==> config.mk <==
export PLATFORM = asap7
export DESIGN_NAME = wb_regfile
export DESIGN_NICKNAME = d
export VERILOG_FILES = /design/src/rtl/wb_regfile_pkg.sv /design/src/rtl/wb_mux.sv /design/src/rtl/wb_regfile.sv
export SDC_FILE = /design/constraint.sdc
export NUM_CORES = 2
export LEC_CHECK = 0
export ABC_AREA = 0
export BUFFER_PORTS_ARGS = -buffer_cell BUFx2_ASAP7_75t_R
export CAP_MARGIN = 15
export CORE_AREA = 1 1 50 50.2
export CORNER = WC
export DETAILED_ROUTE_END_ITERATION = 16
export DIE_AREA = 0 0 51 51.2
export PLACE_DENSITY = 0.7
export SYNTH_ARGS = -nofsm -noshare
export SYNTH_HDL_FRONTEND = slang
export SYNTH_SLANG_ARGS = --single-unit
==> constraint.sdc <==
# times in ps, capacitances in fF
create_clock -name clk_i -period 6320 [get_ports clk_i]
set_input_delay 1264 -clock clk_i [delete_from_list [all_inputs] [get_ports clk_i]]
set_output_delay 1264 -clock clk_i [all_outputs]
set_load 2 [all_outputs]
==> src/rtl/wb_regfile_pkg.sv <==
// ============================================================================
// Module   : wb_regfile_pkg
// Purpose  : Shared pipeline types and constants for the write-back stage.
// Revision : 1.0 - initial release
// ============================================================================
`default_nettype none

package wb_regfile_pkg;

  localparam int DATA_W   = 32;
  localparam int ADDR_W   = 5;
  localparam int NUM_REGS = 2 ** ADDR_W;

  localparam logic [ADDR_W-1:0] ZERO_REG = 5'd0;

  // Shared by the ID/EX, EX/MEM, MEM/WB registers and the forwarding unit
  typedef logic [ADDR_W-1:0] reg_addr_t;
  typedef logic [DATA_W-1:0] data_word_t;

endpackage

`default_nettype wire

==> src/rtl/wb_mux.sv <==
// ============================================================================
// Module   : wb_mux
// Purpose  : MemtoReg select between load data and ALU result.
// Revision : 1.0 - initial release
// ============================================================================
`default_nettype none

module wb_mux #(
  parameter int DATA_W = 32
) (
  input  logic              i_mem_to_reg,
  input  logic [DATA_W-1:0] i_mdr,
  input  logic [DATA_W-1:0] i_alu_result,
  output logic [DATA_W-1:0] o_wb_data
);

  assign o_wb_data = i_mem_to_reg ? i_mdr : i_alu_result;

endmodule

`default_nettype wire

==> src/rtl/wb_regfile.sv <==
// ============================================================================
// Module   : wb_regfile
// Purpose  : MEM/WB write-back select, 32x32 register file with two read
//            ports, forwarding export and committed-write counter.
//            Optional macro WB_BYPASS_EN: write-through on read ports.
// Revision : 1.0 - initial release
// ============================================================================
`default_nettype none

module wb_regfile #(
  parameter int DATA_W   = 32,
  parameter int ADDR_W   = 5,
  parameter int NUM_REGS = 32
) (
  input  logic              clk_i,
  input  logic              rst_i,
  input  logic [DATA_W-1:0] mdr_i,
  input  logic [DATA_W-1:0] ALU_result_i,
  input  logic              MemtoReg_i,
  input  logic              RegWr_i,
  input  logic [ADDR_W-1:0] EX_MUX_i,
  input  logic [ADDR_W-1:0] RS_addr_i,
  input  logic [ADDR_W-1:0] RT_addr_i,
  output logic [DATA_W-1:0] RS_data_o,
  output logic [DATA_W-1:0] RT_data_o,
  output logic [DATA_W-1:0] wb_data_o,
  output logic [ADDR_W-1:0] wb_addr_o,
  output logic              wb_en_o,
  output logic [31:0]       wb_cnt_o
);

  import wb_regfile_pkg::*;

  localparam logic [ADDR_W-1:0] c_zero = ADDR_W'(ZERO_REG);

  logic [DATA_W-1:0] r_regs [NUM_REGS];
  logic [31:0]       r_wb_cnt;
  logic [DATA_W-1:0] w_wb_data;
  logic              w_wb_en;
  logic [DATA_W-1:0] w_rs_data;
  logic [DATA_W-1:0] w_rt_data;

  wb_mux #(
    .DATA_W(DATA_W)
  ) u_wb_mux (
    .i_mem_to_reg(MemtoReg_i),
    .i_mdr       (mdr_i),
    .i_alu_result(ALU_result_i),
    .o_wb_data   (w_wb_data)
  );

  // Writes to r0 are squashed here so they neither commit nor count
  assign w_wb_en = RegWr_i && (EX_MUX_i != c_zero);

  always_ff @(posedge clk_i or posedge rst_i) begin
    if (rst_i) begin
      for (int i = 0; i < NUM_REGS; i++) begin
        r_regs[i] <= '0;
      end
      r_wb_cnt <= '0;
    end else if (w_wb_en) begin
      r_regs[EX_MUX_i] <= w_wb_data;
      r_wb_cnt         <= r_wb_cnt + 32'd1;
    end
  end

  always_comb begin
    w_rs_data = (RS_addr_i == c_zero) ? '0 : r_regs[RS_addr_i];
    w_rt_data = (RT_addr_i == c_zero) ? '0 : r_regs[RT_addr_i];
`ifdef WB_BYPASS_EN
    // Pending write is visible in the same cycle; w_wb_en already excludes r0
    if (w_wb_en && (RS_addr_i == EX_MUX_i)) w_rs_data = w_wb_data;
    if (w_wb_en && (RT_addr_i == EX_MUX_i)) w_rt_data = w_wb_data;
`else
`endif
  end

  assign RS_data_o = w_rs_data;
  assign RT_data_o = w_rt_data;
  assign wb_data_o = w_wb_data;
  assign wb_addr_o = EX_MUX_i;
  assign wb_en_o   = w_wb_en;
  assign wb_cnt_o  = r_wb_cnt;

endmodule

`default_nettype wire

* Word-level counts from Yosys, hierarchy flattened
Cells that the tools add are included.
** Cells by class
- Eq/ne operators :: 0
- Add/subtract/negate cells :: 1
- Div/mod/pow operators :: 0
- Shifts and indexed selects :: 0
- Bitwise logic cells :: 3
- Muxes and demuxes :: 12
- Reduce and logical (&&, ||, !) cells :: 5
- Multipliers :: 0
- Magnitude comparators :: 4
** Operators with widths (count)
- 1024-bit bitwise mux :: 1
- 32-bit binary-select mux with 5-bit select :: 2
- 32-bit two-way mux :: 8
- 32-bit demux with 5-bit select :: 1
- 32-bit by 1-bit adder with 32-bit output, second input constant :: 1
- 6-bit greater-or-equal comparator, second input constant :: 3
- 5-bit inverter with 6-bit output :: 3
- 5-bit zero test :: 2
- 6-bit by 1-bit less-than comparator with 1-bit output, second input constant :: 1
- 5-bit nonzero test :: 1
- 1-bit logical AND :: 2
** Storage, ports and cells
- ROM bits :: 0
- Memories :: 0
- Bits in latches :: 0
- Input bits :: 83
- Logic and storage cells :: 58
- Flip-flop bits (word level) :: 1056
- Bits in writable memories :: 0

* Depth between registers and ports, before layout
- Depth in word-level cells :: 6
- Gate-level depth with buffers :: 10
- Depth with buffers taken out :: 6

* Modules after synthesis
From an unflattened synthesis, not the netlist that was laid out.
** Unflattened totals
- Cell total of the unflattened synthesis :: 7215
- Area total of the unflattened synthesis :: 947.204 sq um
** Modules (own cells, without submodules)
- wb_regfile :: area each 940.570 sq um, times used 1, cells each 7144
- wb_mux :: area each 6.634 sq um, times used 1, cells each 71

* Worst setup path before layout
OpenSTA, ideal clock, no wires.
- Kind :: input port to output port
- Start point :: in RS_addr_i[0]
- End point :: out RS_data_o[16]
- Slack :: 3396.7 ps
- Stages on the path :: 9
- Data arrival time :: 1659.3 ps
- Data required time :: 5056.0 ps
- Cells stage by stage :: BUFx2 BUFx2 BUFx2 BUFx2 NAND2x1 OAI21x1 OA211x2 OR3x1 OA21x2
** On the way
- Word-level cells in the longest chain between the ends :: 5
- Elaborated cells between the ends (all ways) :: 6
** Ends and longest elaborated chain
- from (decl) :: line wb_regfile.sv:22 : input logic [ADDR_W-1:0] RS_addr_i,
- 5-bit inverter with 6-bit output (implied by the code) :: line wb_regfile.sv:68 : w_rs_data = (RS_addr_i == c_zero) ? '0 : r_regs[RS_addr_i];
- 32-bit binary-select mux with 5-bit select :: line wb_regfile.sv:68
- 32-bit two-way mux (implied by the code) (2 in a row) :: line wb_regfile.sv:68
- 32-bit two-way mux * :: line wb_regfile.sv:68
- to (decl) :: line wb_regfile.sv:24 : output logic [DATA_W-1:0] RS_data_o,
Every way passes the cells marked *; elsewhere a longest branch is shown, timed or not. The select of a mux whose other input is x is not followed.

* Worst setup path after layout
- Start point :: in RT_addr_i[0]
- End point :: out RT_data_o[13]
** On the way
- Word-level cells in the longest chain between the ends :: 5
- Elaborated cells between the ends (all ways) :: 6
** Ends and longest elaborated chain
- from (decl) :: line wb_regfile.sv:23 : input logic [ADDR_W-1:0] RT_addr_i,
- 5-bit inverter with 6-bit output (implied by the code) :: line wb_regfile.sv:69 : w_rt_data = (RT_addr_i == c_zero) ? '0 : r_regs[RT_addr_i];
- 32-bit binary-select mux with 5-bit select :: line wb_regfile.sv:69
- 32-bit two-way mux (implied by the code) (2 in a row) :: line wb_regfile.sv:69
- 32-bit two-way mux * :: line wb_regfile.sv:69
- to (decl) :: line wb_regfile.sv:25 : output logic [DATA_W-1:0] RT_data_o,
Marks and branches as above.

==> impl_results.md <==
- LEAKAGE: 9570 nW
- Flop2flop setup slack: 5759 ps
- Starting density of the core: 0.399
- Most common cell after layout, fill and taps aside: NAND2x1
- Largest net degree at the start of global routing: 92
- Htree depth: 2
- Top Layer Used: M7
- R2R depth: 6
- FF-to-FF End: wb_cnt_o[27]$_DFFE_PP0P_
- Total wire length: 32.3 mm
- Placed cell count: 8,431
- Hold-fix buffers at CTS: 0
- Wire per inst: 3.79 um
- Slew Limit Headroom: 0.0259
- Worst-Skew Late Latency: 142 ps
- Worst Tran Pin Value: 312 ps
- Max-cap viol count: 0
- TritonCTS clock tree: built
- Root buf cell: BUFx16f
- Critical path launch point type: primary input
- Status: finished clean
- # setup viols final: 0
- Synth area leaders: DFFASRHQNx1 41%, OA21x2 11%, NAND2x1 11%
- Die Span X: 51 um
- M4 wire length: 6.41 mm
- Gr usage total: 0.143
- ANT nets after route: 0
- Ratio of cells with drive above 1 in the final layout: 0.332
- Slew Limit Fails: 0
- Non-Filler Instances: 8,539
- Drt pass-1 iters: 5
- Gate Count Post-Synth: 7,302
- Syn. warnings: 1
- Via-to-Cell Ratio: 9.30
- Maximum resistive drop on vdd: 0.369 mV
- Fmax: 0.293 GHz
- RSZ-0062 raised after global routing: false
- Hold crit path type: reg -> reg
- Critical R2R Launch: wb_cnt_o[10]$_DFFE_PP0P_
- Setup Total Neg Slack: 0 ps
- Crit path from: RT_addr_i[0]
- Final Hold Vio Count: 0
- Layout area overhead: 7.47%
- # DRC: 0
- Overflow after GRT: 0
- WHS Path Cells: 2
- Die footprint: 2610 sq um
- First-pass GRT wire length: 44.8 mm
- CTS Sinks: 1,024
- I/O pins: 217
- CP Data Arrival Time: 2146 ps
- Starting DRC count in detailed routing: 2,807
- Post-synthesis sequential area ratio: 0.407
- Yosys top cell by area: DFFASRHQNx1
- # rows: 181
- Vias in the first global route: 66,000
- Mapped cell area: 955 sq um
- CP Class: in -> out
- GP Congestion: 0.606
- Flops & latches, synth: 1,024
- Most frequent cells in the layout: 1,221 x NAND2x1, 1,072 x OA21x2, 1,024 x DFFASRHQNx1, 1,024 x TIEHIx1, 819 x AO21x1
- Layout Nets: 8,123
- WL M3: 15.3 mm
- Fillers: 11,300
- Resized cells post-CTS: 0
- Clock buffer depth: 3
- Core box area: 2390 sq um
- N_diodes: 0
- Vias: 79,400
- Worst-path fanout max: 77
- # Post-CTS Setup Buffers: 0
- Yosys cell types: 36
- CTS clock-pin slew for the worst setup and hold paths: 22 ps
- PortBufs: 216
- Syn avg cell area: 0.131 sq um
- Synth top area share: 0.407
- Final period util: 0.540
- CP Capture Type: primary output
- Clock Skew: 16.0 ps
- DP HPWL: 18.8 mm
- Minimum clock period: 3410 ps
- DIE HEIGHT: 51.2 um
- Critical Path RT: 5056 ps
- Num CTS Buffers: 60
- M2 wire length: 9.37 mm
- Hold worst-path end: wb_cnt_o[31]$_DFFE_PP0P_
- PD cells: 525 nW/um^2
- Hold_sp: wb_cnt_o[31]$_DFFE_PP0P_
==> cells in the mapped netlist, drive strengths merged <==
| master | count |
|---|---|
| AO21 | 849 |
| AND2 | 378 |
| NAND3 | 2 |
| XNOR2 | 31 |
| OR4 | 17 |
| OA211 | 624 |
| AOI21 | 4 |
| AO22 | 27 |
| AND4 | 2 |
| OR2 | 15 |
| OA22 | 2 |
| AO221 | 112 |
| AOI22 | 44 |
| NOR2 | 78 |
| NOR3 | 2 |
| OA21 | 1072 |
| NAND2 | 1221 |
| OAI22 | 10 |
| OA33 | 3 |
| AOI221 | 21 |
| OAI21 | 31 |
| OR3 | 286 |
| DFFASRHQN | 1024 |
| AND3 | 133 |
| TIEHI | 1 |
| AO32 | 7 |
| INV | 543 |
| AND5 | 2 |
| BUF | 751 |
| OR5 | 10 |
==> metal layers <==
metal | up-vias | GRT usage
M4 | 738 | 0.0606
M1 | 25400 | -
M5 | 43 | 0.0289
M7 | - | 0.000995
M3 | 8899 | 0.289
M6 | 8 | 0.00317
M2 | 44300 | 0.320
==> worst max-delay path, cell delays in order <==
cell and delay (ps):
BUFx8 58, BUFx5 127, BUFx5 145, BUFx3 147
NAND2x1 29, OA211x2 66, OR3x1 47, AND3x1 30
OR3x1 49, AND3x1 45, BUFx2 44
==> through the flow <==
stage	setup WS [ps]	power, mW	utilization	instance area [sq um]	hold WS (ps)
after CTS	2964	0.535	0.429	1030	103
final	2910	0.539	0.429	1030	103
after global placement	2971	0.391	0.415	993	102
after detailed placement	2969	0.393	0.415	993	102
after floorplan	2536	0.376	-	1000	100
after global routing	2912	0.551	0.429	1030	105
==> worst max-delay path by stage <==
stage	slack, ps	end	depth (start not counted)
floorplan	2536	r_regs[0]$_DFFE_PP0P_	1
global placement	2971	RT_data_o[13]	11
detailed placement	2969	RT_data_o[13]	11
CTS	2964	RT_data_o[13]	11
global route	2912	RT_data_o[13]	11
finish	2910	RT_data_o[13]	11
==> kinds of logic after synthesis <==
family	count (synthesis)	synth area share
and+or+nand+nor	2146	0.198
xor gates and xnor gates	31	0.00525
buffers and inverters	1294	0.0824
AOI/OAI and AO/OA	2806	0.308
DFF	1024	0.407
other	1	0.0000458
==> power breakdown <==
part           internal (mW)  switching, mW
logic                 0.0961         0.0763
registers              0.185         0.0282
clock network         0.0857         0.0583
==> sequential cells by signal, summed over array words and instances, names as in the netlist <==
name	flops
r_regs	992
wb_cnt_o	32
==> final cells by class <==
cell class	count	area (sq um)	share of cell area
multi-input combinational	4983	488	0.476
timing repair buffer	404	34.0	0.0331
clock buffer	85	30.0	0.0293
tie	1024	44.8	0.0437
tap	453	13.2	0.0129
clock inverter	23	3.37	0.00328
sequential	1024	388	0.378
inverter	543	24.2	0.0236
Power figures use the tool's default switching activity.
